**src/rtl/mem_access_ctrl.sv**
```systemverilog
// Request sequencer for the 8x8 bit-level memory: valid/ready requests in, held select/op/adr/data out.
// Optional write-verify read-back is compiled in with `define MEMCTRL_WRITE_VERIFY_EN.
module mem_access_ctrl #(
  parameter int HOLD_CYCLES = 2,
  parameter int ADDR_W      = 3,
  parameter int DATA_W      = 8
) (
  input  logic              i_clk,
  input  logic              i_rst,
  input  logic              req_valid,
  output logic              req_ready,
  input  logic              req_we,
  input  logic [ADDR_W-1:0] req_addr,
  input  logic [DATA_W-1:0] req_wdata,
  output logic              rsp_valid,
  output logic [DATA_W-1:0] rsp_data,
  output logic              mem_select,
  output logic              mem_op,
  output logic [ADDR_W-1:0] mem_adr,
  output logic [DATA_W-1:0] mem_din,
  input  logic [DATA_W-1:0] mem_dout,
  output logic              verify_err
);

  typedef enum logic [1:0] {
    S_IDLE,
    S_ACCESS,
    S_VGAP,
    S_VERIFY
  } state_t;

  localparam logic [3:0] CNT_LOAD = 4'(HOLD_CYCLES - 1);

  state_t              r_state;
  logic [3:0]          r_cnt;
  logic                r_we;
  logic                r_req_ready;
  logic                r_rsp_valid;
  logic [DATA_W-1:0]   r_rsp_data;
  logic                r_sel;
  logic                r_op;
  logic [ADDR_W-1:0]   r_adr;
  logic [DATA_W-1:0]   r_din;
`ifdef MEMCTRL_WRITE_VERIFY_EN
  logic                r_verify_err;
`endif

  always_ff @(posedge i_clk) begin
    if (i_rst) begin
      r_state     <= S_IDLE;
      r_cnt       <= '0;
      r_we        <= 1'b0;
      r_req_ready <= 1'b0;
      r_rsp_valid <= 1'b0;
      r_rsp_data  <= '0;
      r_sel       <= 1'b0;
      r_op        <= 1'b0;
      r_adr       <= '0;
      r_din       <= '0;
`ifdef MEMCTRL_WRITE_VERIFY_EN
      r_verify_err <= 1'b0;
`endif
    end else begin
      r_rsp_valid <= 1'b0;
      case (r_state)
        S_IDLE: begin
          r_sel <= 1'b0;
          r_op  <= 1'b0;
          // Ready is only ever high in IDLE, so every accept is followed by a full access.
          if (req_valid && r_req_ready) begin
            r_we        <= req_we;
            r_adr       <= req_addr;
            if (req_we) begin
              r_din <= req_wdata;
            end
            r_cnt       <= CNT_LOAD;
            r_sel       <= 1'b1;
            r_op        <= req_we;
            r_req_ready <= 1'b0;
            r_state     <= S_ACCESS;
          end else begin
            r_req_ready <= 1'b1;
          end
        end

        S_ACCESS: begin
          if (r_cnt == 4'd0) begin
            r_sel <= 1'b0;
            r_op  <= 1'b0;
            if (!r_we) begin
              // mem_dout is trusted only in the last held cycle of a read.
              r_rsp_data  <= mem_dout;
              r_rsp_valid <= 1'b1;
            end
`ifdef MEMCTRL_WRITE_VERIFY_EN
            if (r_we) begin
              r_state <= S_VGAP;
            end else begin
              r_req_ready <= 1'b1;
              r_state     <= S_IDLE;
            end
`else
            r_req_ready <= 1'b1;
            r_state     <= S_IDLE;
`endif
          end else begin
            r_cnt <= r_cnt - 4'd1;
          end
        end

`ifdef MEMCTRL_WRITE_VERIFY_EN
        S_VGAP: begin
          r_sel   <= 1'b1;
          r_op    <= 1'b0;
          r_cnt   <= CNT_LOAD;
          r_state <= S_VERIFY;
        end

        S_VERIFY: begin
          if (r_cnt == 4'd0) begin
            // r_din still holds the data just written; reads never touch it.
            if (mem_dout != r_din) begin
              r_verify_err <= 1'b1;
            end
            r_sel       <= 1'b0;
            r_op        <= 1'b0;
            r_req_ready <= 1'b1;
            r_state     <= S_IDLE;
          end else begin
            r_cnt <= r_cnt - 4'd1;
          end
        end
`endif

        default: begin
          r_sel       <= 1'b0;
          r_op        <= 1'b0;
          r_req_ready <= 1'b0;
          r_state     <= S_IDLE;
        end
      endcase
    end
  end

  assign req_ready  = r_req_ready;
  assign rsp_valid  = r_rsp_valid;
  assign rsp_data   = r_rsp_data;
  assign mem_select = r_sel;
  assign mem_op     = r_op;
  assign mem_adr    = r_adr;
  assign mem_din    = r_din;
`ifdef MEMCTRL_WRITE_VERIFY_EN
  assign verify_err = r_verify_err;
`else
  assign verify_err = 1'b0;
`endif

endmodule

```
**config.mk**
```make
export PLATFORM = asap7
export DESIGN_NAME = mem_access_ctrl
export DESIGN_NICKNAME = d
export VERILOG_FILES = /design/src/rtl/mem_access_ctrl.sv
export SDC_FILE = /design/constraint.sdc
export NUM_CORES = 1
export LEC_CHECK = 0
export BUFFER_PORTS_ARGS = -buffer_cell BUFx2_ASAP7_75t_R
export CORE_ASPECT_RATIO = 1.25
export CORE_MARGIN = 3
export CORE_UTILIZATION = 52
export CORNER = WC
export DETAILED_ROUTE_END_ITERATION = 10
export HOLD_SLACK_MARGIN = 3.0
export PLACE_DENSITY = 0.8
export RECOVER_POWER = 50
export SLEW_MARGIN = 30
export SYNTH_ARGS = -nofsm -noshare
export SYNTH_HDL_FRONTEND = slang
export SYNTH_SLANG_ARGS = --single-unit
```
**constraint.sdc**
```tcl
# times in ps, capacitances in fF
create_clock -name i_clk -period 400 [get_ports i_clk]
set_input_delay 80 -clock i_clk [delete_from_list [all_inputs] [get_ports i_clk]]
set_output_delay 80 -clock i_clk [all_outputs]
set_load 0.5 [all_outputs]
```
==> impl_metrics.tcl, run 1 <==
set metrics [dict create \
    startpoint_type "flop" \
    area_growth_syn_to_layout_pct 21.6 \
    synth_cells 160 \
    wl_m2_um 153 \
    grt_max_degree 20 \
    worstPathArrival_ps 292 \
    first_pass_iters 3 \
    slowest_delay_ps 119 \
    endpoint_kind "primary output" \
    grt_pass1_wl_um 711 \
    synth_common_cells "38 x INVx1, 29 x DFFHQNx1, 17 x AND5x1" \
    yosys-top-cells-area "DFFHQNx1 41%, AND5x1 9.7%, INVx1 8.1%, AOI211x1 7.7%, AO21x1 3.8%" \
    hp-class "in2reg" \
    total_power_mw 0.142 \
    finalInstanceArea_um2 24.9 \
    drive_gt1_share_pct 34.0 \
    hpwl_um 381 \
    highest_layer "M5" \
    syn_area_per_cell_um2 0.128 \
    vias 1501 \
    ff2ff_path_depth 3 \
    core-area_um2 37.5 \
    period_minus_slack_ps 372 \
    tightest_slew_ps 158 \
    max_cap_violations 0 \
    layout_setup_ws_ps 28.2 \
    drc 0 \
    synth_ff_type "DFFHQNx1" \
    synth_cell_types 28 \
    slowest_stage "DFFHQNx1" \
    holdBufCountCts 0 \
    clock_path_buffers 2 \
    ant_nets 0 \
    fmax_mhz 2690 \
    whs_path_depth 3 \
    drt_iter0_drc 77 \
    worstPathCellList "INVx2 -> BUFx2" \
    worst-path-max-fanout 12 \
    nNetsFinal 222 \
    cts.sinks 29 \
    io_buffers 45 \
    die_y_um 13.0 \
    ys_warn_count 1 \
    yosysTopAreaCellShare_pct 41.3 \
    dieArea_um2 151 \
    ys_seq_area_share_pct 41.3 \
    power.density_nw_per_um2 5700 \
    clkTransAtPathRegs_ps 45 \
    vdd_drop_max_uv 3040 \
    synth_top_cell_by_area "DFFHQNx1" \
    htreeDepth 2 \
    fillers 210 \
    place_congestion 0.480 \
    drv_slew 0 \
    cts_tree "built" \
    required_ps 320 \
    yosysMostFrequentCell "INVx1" \
    async_reset_ff_share_pct 0 \
    pin_count 47 \
    wl_m4_um 82 \
    place_area_um2 24.1 \
    rows 25 \
    clkLatencyLatePin_ps 75 \
    setup_viol_count_final 0 \
    tns_ps 0 \
    avgViaCountPerCell 6.00 \
    routed_wl_um 470 \
    p_leak_nw 297 \
    route.m3.wl_um 205 \
    cts_root_buf "BUFx2" \
    slew_headroom_pct 50.7 \
    status "finished, final reports clean" \
    netlist_area_um2 20.5 \
    fp.dieW_um 11.6 \
    place_ws_ps 43.8 \
    synth_fp_nets 183 \
    grt_util_all_layers_pct 3.78 \
    rsz0062_at_grt "no" \
    wl_per_cell_um 1.88 \
    grt-ovfl-total 0 \
    cts_buffers 5 \
    hold_viol_final 0 \
    crit_type "reg2out" \
    fin_skew_ps 7.13 \
    start_util_pct 54.5 \
    diodes 0 \
    ys_seq_elements 29 \
    grt_pass1_vias 1442 \
    finalCritPeriodShare_pct 92.9 \
]
metrics by stage:
| stage | hold WS [ps] | cells | util, % |
|---|---|---|---|
| finish | 60.2 | 250 | 66.3 |
| global route | 52.2 | 250 | 66.3 |
| CTS | 58.5 | 250 | 66.3 |
| detailed placement | 85.1 | 242 | 64.2 |
| global placement | 85.8 | 242 | 64.2 |
| floorplan | 82.9 | 160 | - |
critical path: cells and delay by family, from the launching register on:
family | cells | cell delay [ps]
buf+inv | 2 | 97
flops | 1 | 119
metal layers:
layer | up-vias | track usage [%]
M7 | - | 0
M6 | 0 | 0
M5 | 0 | 1.82
M4 | 25 | 3.91
M3 | 100 | 6.86
M2 | 753 | 6.20
M1 | 623 | -
cell type report:
cell class / instances / area (µm²) / share of cell area, %
inverters: 40 / 1.84 / 7.38
tie cells: 1 / 0.0437 / 0.176
clock buffers: 8 / 0.802 / 3.22
flip-flops and latches: 29 / 8.46 / 34.0
repair buffers: 47 / 3.47 / 13.9
well taps: 50 / 1.46 / 5.86
multi-input cells: 75 / 8.82 / 35.4
what timing repair did:
item                       4_1_cts  5_1_grt
setup endpoints to repair        1        0
gates resized for setup          1        0
setup buffers                    0        0
cells in the final DEF, fill, tap and decap left out, types with 2 or more instances in the layout:
| master | instances |
|---|---|
| BUFx2 | 51 |
| INVx1 | 37 |
| DFFHQNx1 | 29 |
| AND5x1 | 17 |
| NOR2x1 | 9 |
| AO21x1 | 9 |
| AOI211x1 | 9 |
| OR4x1 | 6 |
| OA211x2 | 4 |
| AND3x1 | 3 |
| NAND2x1 | 2 |
| OR2x2 | 2 |
| OAI22x1 | 2 |
| OR3x1 | 2 |
| AND4x1 | 2 |
| AOI21x1 | 2 |
| BUFx4f | 2 |
power by group:
group          internal (mW)  switching [mW]
sequential            0.0715         0.00232
clock                 0.0251          0.0228
combinational        0.00933          0.0104
total                  0.106          0.0355
path summary, 6_finish.rpt:
| path | from | endpoint | slack (ps) |
|---|---|---|---|
| max | req_ready | req_ready | 28 |
| max reg2reg | r_state[0] | mem_op | 55 |
| min reg2reg | mem_din[0] | mem_din[0] | 86 |
| min | mem_dout[1] | rsp_data[1] | 60 |
cells by family after synthesis:
group                  after synthesis  share of synthesized area, %
flip-flops                          29                          41.3
AND/OR/NAND/NOR                     44                          21.9
other                                1                         0.214
buffers and inverters               55                          15.3
AO/OA/AOI/OAI                       31                          21.3
flip-flops by register name, indices dropped and copies added (netlist names):
signal and flops:
mem_adr 3, mem_select 1, r_we 1, rsp_valid 1
req_ready 1, mem_op 1, mem_din 8, r_state 1
r_cnt 4, rsp_data 8
Note: power is estimated with default switching activity, not from simulation.
==> inputs of run 2 (changes only) <==
--- a/config.mk
+++ b/config.mk
@@ -5,14 +5,15 @@
 export SDC_FILE = /design/constraint.sdc
 export NUM_CORES = 1
 export LEC_CHECK = 0
+export ABC_AREA = 1
 export BUFFER_PORTS_ARGS = -buffer_cell BUFx2_ASAP7_75t_R
-export CORE_ASPECT_RATIO = 1.25
+export CORE_ASPECT_RATIO = 1.75
 export CORE_MARGIN = 3
-export CORE_UTILIZATION = 52
+export CORE_UTILIZATION = 53
 export CORNER = WC
 export DETAILED_ROUTE_END_ITERATION = 10
 export HOLD_SLACK_MARGIN = 3.0
-export PLACE_DENSITY = 0.8
+export PLACE_DENSITY = 0.81
 export RECOVER_POWER = 50
 export SLEW_MARGIN = 30
 export SYNTH_ARGS = -nofsm -noshare
==> run 2 against run 1 <==
  * Combinational power up 30%
  * Critical path depth up 1
  * Non-clock buffer count is the same
  * Power down 4.2%
  * Design area up 6.1%
  * Synthesized area grew 7.1%
  * Via count decreased by 8.6%
  * Clock power fell by 25%
  * First-iteration DRC count decreased by 35%
  * Cell count up 6.0%
  * Global-route usage decreased by 0.18 points
  * Synthesized cell count up 1.3%
  * Largest power group unchanged
==> impl_metrics.tcl, run 2 <==
set metrics [dict create \
    status "finished, final reports clean" \
    dp.cells 258 \
    slowest_delay_ps 127 \
    first_pass_iters 3 \
    synth_cells 162 \
    diodes 0 \
    layout_commonest_cell "BUFx2" \
    final_cell_mix "53 x BUFx2, 29 x INVx1, 29 x DFFHQNx1, 20 x OAI21x1, 18 x AOI21x1" \
    async_reset_ff_share_pct 0 \
    rows 30 \
    rsz0062_at_grt "no" \
    place_congestion 0.507 \
    total_power_mw 0.136 \
    cts-resized-gates 0 \
    yosysTopAreaCellShare_pct 38.6 \
    hp-class "in2reg" \
    ys_seq_area_share_pct 38.6 \
    reg2reg_from "r_cnt[2]" \
    place_area_um2 25.9 \
    finalCritPeriodShare_pct 87.3 \
    vias 1372 \
    grt_max_degree 19 \
    setup_viol_count_final 0 \
    synth_top_cell_by_area "DFFHQNx1" \
    grt-ovfl-total 0 \
    cts.sinks 29 \
    ys_seq_elements 29 \
    io_buffers 45 \
    fin_skew_ps 5.74 \
    postCtsSetupRepairBufs 0 \
    tns_ps 0 \
    place_ws_ps 59.9 \
    nNetsFinal 228 \
    ys_warn_count 1 \
    r2r_end "rsp_valid" \
    period_minus_slack_ps 349 \
    grt_util_all_layers_pct 3.60 \
    pin_count 47 \
    synth_ff_type "DFFHQNx1" \
    endpoint_kind "flop" \
    hp-start "req_addr[0]" \
    drt_iter0_drc 50 \
    clkTransAtPathRegs_ps 40 \
    routed_wl_um 459 \
    area_growth_syn_to_layout_pct 20.4 \
    slew_headroom_pct 43.0 \
    avgViaCountPerCell 5.18 \
    fmax_mhz 2860 \
    synth_fp_nets 185 \
    cp_top_family "simple AND/OR/NAND/NOR gates" \
    yosys-top-cells-area "DFFHQNx1 39%, OAI21x1 11%, AOI21x1 9.6%, NAND3x1 8.0%, NOR2x2 6.0%" \
    worstPathCellList "NAND3x1 -> NOR2x1 -> AND3x1" \
    grt_pass1_vias 1454 \
    ff2ff_path_depth 3 \
    power.density_nw_per_um2 5140 \
    grt_pass1_wl_um 713 \
    final_cells 265 \
    start_util_pct 56.3 \
    holdBufCountCts 0 \
    synth_comb_area_leader "simple AND/OR/NAND/NOR gates" \
    regArea_um2 8.46 \
    crit_type "reg2reg" \
    synth_cell_types 23 \
    worst-path-max-fanout 9 \
    cts_buffers 5 \
    max_cap_violations 0 \
    yosysMostFrequentCell "DFFHQNx1" \
    p_leak_nw 307 \
    drc 0 \
    synth_common_cells "29 x DFFHQNx1, 28 x INVx1, 20 x OAI21x1, 18 x AOI21x1" \
    synthSimpleGateAreaFrac_pct 27.3 \
    netlist_area_um2 21.9 \
    drv_slew 0 \
    drive_gt1_share_pct 41.5 \
    finalInstanceArea_um2 26.4 \
    clock_path_buffers 2 \
    required_ps 450 \
    multiInputGateArea_um2 10.7 \
    wl_per_cell_um 1.73 \
    fp.dieW_um 10.9 \
    ant_nets 0 \
    die_y_um 14.5 \
    synthAdderAreaFrac_pct 0 \
    cts_tree "built" \
    htreeDepth 2 \
    hold_viol_final 0 \
    min_to "mem_adr[0]" \
    synth_compound_area_share_pct 21.6 \
    hpwl_um 406 \
    tightest_slew_ps 183 \
    cp.buffers_inverters 0 \
    whs_path_depth 3 \
    dieArea_um2 158 \
    synth_xor_area_share_pct 0 \
    worstPathArrival_ps 399 \
    startpoint_type "flop" \
    post-route-util_pct 67.8 \
    syn_area_per_cell_um2 0.135 \
    core-area_um2 38.9 \
    hold_slack_ps 39.7 \
    fillers 204 \
    clkLatencyLatePin_ps 71 \
    layout_setup_ws_ps 50.9 \
    cts_root_buf "BUFx2" \
    r2r_slack_ps 51 \
    slowest_stage "DFFHQNx1" \
    vdd_drop_max_uv 1950 \
]
run 2: cell types whose count changed in the layout (fill, tap and decap cells not counted), moves of 8 or more:
cell,delta
OAI21x1,+19
AND5x1,-17
AOI21x1,+16
NAND3x1,+11
AND2x2,+10
AO21x1,-9
AOI211x1,-9
INVx1,-8
NOR2x2,+8
run 2: cell type report:
type                    instances  share of cell area, %
inverters                      33                   5.74
flip-flops and latches         29                   32.0
repair buffers                 47                   13.0
multi-input cells              88                   40.4
well taps                      60                   6.63
clock buffers                   7                   2.10
tie cells                       1                  0.166
run 2: layer usage:
| metal | track usage (%) | up-vias | routed length [µm] |
|---|---|---|---|
| M3 | 7.23 | 75 | 221 |
| M4 | 3.73 | 26 | 80 |
| M5 | 1.88 | 0 | 37 |
| M7 | 0 | - | 0 |
| M2 | 4.96 | 691 | 120 |
| M1 | - | 580 | - |
| M6 | 0 | 0 | 0 |
run 2: worst max path at each step:
| stage | start | end | slack (ps) | cells past startpoint |
|---|---|---|---|---|
| CTS | r_state[0] | mem_select | 56 | 4 |
| detailed placement | r_state[0] | mem_select | 60 | 4 |
| finish | r_cnt[2] | rsp_valid | 51 | 3 |
| floorplan | r_state[0] | mem_din[1] | 102 | 7 |
| global route | r_cnt[2] | rsp_valid | 40 | 3 |
| global placement | r_state[0] | mem_select | 68 | 4 |
run 2: power by group:
| part | switching (mW) | internal [mW] | total [mW] |
|---|---|---|---|
| sequential | 0.00220 | 0.0717 | 0.0739 |
| combinational | 0.0147 | 0.0111 | 0.0261 |
| clock | 0.0204 | 0.0153 | 0.0358 |
| total | 0.0374 | 0.0981 | 0.136 |
run 2: logic make-up (layout without fill, tap and decap cells):
kind of cell / after synthesis / in the layout
other cells: 1 / 1
flops: 29 / 29
simple gates: 47 / 47
buf+inv: 44 / 87
compound gates: 41 / 41
run 2: tightest hold or removal path, stage by stage:
cell and delay (ps):
BUFx2 24, OAI21x1 17, AOI21x1 14
==> inputs of run 3 (changes only) <==
--- a/config.mk
+++ b/config.mk
@@ -8,7 +8,6 @@
 export ABC_AREA = 1
 export BUFFER_PORTS_ARGS = -buffer_cell BUFx2_ASAP7_75t_R
 export CORE_ASPECT_RATIO = 1.75
-export CORE_MARGIN = 3
 export CORE_UTILIZATION = 53
 export CORNER = WC
 export DETAILED_ROUTE_END_ITERATION = 10
==> run 3 against run 2 <==
  * Design area rose by 0.33%
  * Cell count is 1.1% higher
  * Sequential share of layout area decreased by 0.11 points
  * Clock skew down 0.11 ps
  * Critical path type unchanged
  * Highest routed layer unchanged
==> impl_metrics.tcl, run 3 (same netlist as run 2, synthesis figures left out) <==
set metrics [dict create \
    rows 31 \
    slowest_delay_ps 128 \
    clkTransAtPathRegs_ps 41 \
    hold_viol_final 0 \
    ff2ff_path_depth 3 \
    p_comb_share_pct 18.8 \
    worstPathCellList "NAND3x1 -> NOR2x1 -> AND3x1" \
    grt_pass1_vias 1446 \
    drive_gt1_share_pct 41.7 \
    cts.sinks 29 \
    rsz0062_at_grt "no" \
    grt_util_all_layers_pct 6.52 \
    hpwl_um 301 \
    wl_per_cell_um 1.34 \
    final_cell_mix "55 x BUFx2, 29 x INVx1, 29 x DFFHQNx1, 20 x OAI21x1, 18 x AOI21x1" \
    worst-path-max-fanout 9 \
    total_power_mw 0.137 \
    routed_wl_um 359 \
    hp-class "in2reg" \
    fillers 228 \
    p_leak_nw 307 \
    tightest_slew_ps 185 \
    drv_slew 0 \
    tns_ps 0 \
    avgViaCountPerCell 5.03 \
    clkLatencyLatePin_ps 72 \
    finalInstanceArea_um2 26.5 \
    diodes 0 \
    start_util_pct 54.5 \
    ant_nets 0 \
    power.density_nw_per_um2 5160 \
    path_depth 3 \
    pin_count 47 \
    first_pass_iters 2 \
    p_int_mw 0.0983 \
    cts_root_buf "BUFx2" \
    dieArea_um2 72.1 \
    status "finished, final reports clean" \
    nNetsFinal 228 \
    cts_tree "built" \
    required_ps 451 \
    grt_pass1_wl_um 604 \
    place_congestion 0.521 \
    io_buffers 45 \
    grt-ovfl-total 0 \
    power_frac_clock_pct 27.1 \
    finalCritPeriodShare_pct 88.0 \
    postCtsSetupRepairBufs 0 \
    crit_type "reg2reg" \
    layout_commonest_cell "BUFx2" \
    drc 0 \
    cts_buffers 5 \
    fin_skew_ps 5.63 \
    startpoint_type "flop" \
    period_minus_slack_ps 352 \
    multiInputGateArea_um2 10.7 \
    seq_power_share_pct 54.0 \
    max_cap_violations 0 \
    cp.buffers_inverters 0 \
    clock_path_buffers 2 \
    holdBufCountCts 0 \
    area_growth_syn_to_layout_pct 20.8 \
    grt_max_degree 19 \
    fmax_mhz 2840 \
    drt_iter0_drc 8 \
    place_area_um2 26.0 \
    htreeDepth 2 \
    regArea_um2 8.46 \
    vias 1347 \
    cp_top_family "simple AND/OR/NAND/NOR gates" \
    vdd_drop_max_uv 1910 \
    core-area_um2 40.2 \
    whs_path_depth 3 \
    fp.dieW_um 6.86 \
    endpoint_kind "flop" \
    setup_viol_count_final 0 \
    slowest_stage "DFFHQNx1" \
    p_sw_mw 0.0381 \
    die_y_um 10.5 \
    cts-resized-gates 0 \
    switching_share_pct 27.9 \
    worstPathArrival_ps 403 \
    slew_headroom_pct 42.2 \
]
run 3: area by class of cell:
type	instances	area share (%)
Sequential cell	29	31.9
Clock buffer	8	2.20
Tap cell	62	6.82
Multi-Input combinational cell	88	40.2
Tie cell	1	0.165
Timing Repair Buffer	47	12.9
Inverter	33	5.72
run 3: worst min-delay path: stages:
cell	delay (ps)
BUFx2	24
OAI21x1	17
AOI21x1	13
run 3: final timing paths:
| kind | start | slack (ps) | endpoint |
|---|---|---|---|
| max | r_cnt[2] | 48 | rsp_valid |
| min | req_addr[1] | 36 | mem_adr[1] |
| max reg2reg | r_cnt[2] | 48 | rsp_valid |
| min reg2reg | mem_adr[1] | 78 | mem_adr[1] |
run 3: power groups by stage:
stage | Combinational [mW] | Sequential (mW) | Clock [mW]
2_1_floorplan | 0.0208 | 0.0757 | 0
3_3_place_gp | 0.0256 | 0.0767 | 0
3_5_place_dp | 0.0261 | 0.0768 | 0
4_1_cts | 0.0261 | 0.0740 | 0.0376
5_1_grt | 0.0271 | 0.0740 | 0.0397
6_report | 0.0257 | 0.0739 | 0.0371
run 3: stage by stage:
stage	hold WS (ps)	utilization, %	setup WS (ps)	std cells
after floorplan	75.5	-	102	162
after global placement	78.3	64.6	67.1	260
after detailed placement	78.6	64.6	59.7	260
after CTS	34.9	66.0	55.0	268
after global routing	30.0	65.9	39.8	268
final	36.1	65.9	47.9	268
run 3: layer usage:
layer  wire length (µm)  share of wire, %  track usage (%)
M2                  123                34             10.9
M7                    0                 0                0
M5                   16               4.5             2.79
M3                  187                52             14.2
M4                   32               8.9             3.83
M6                    0                 0                0
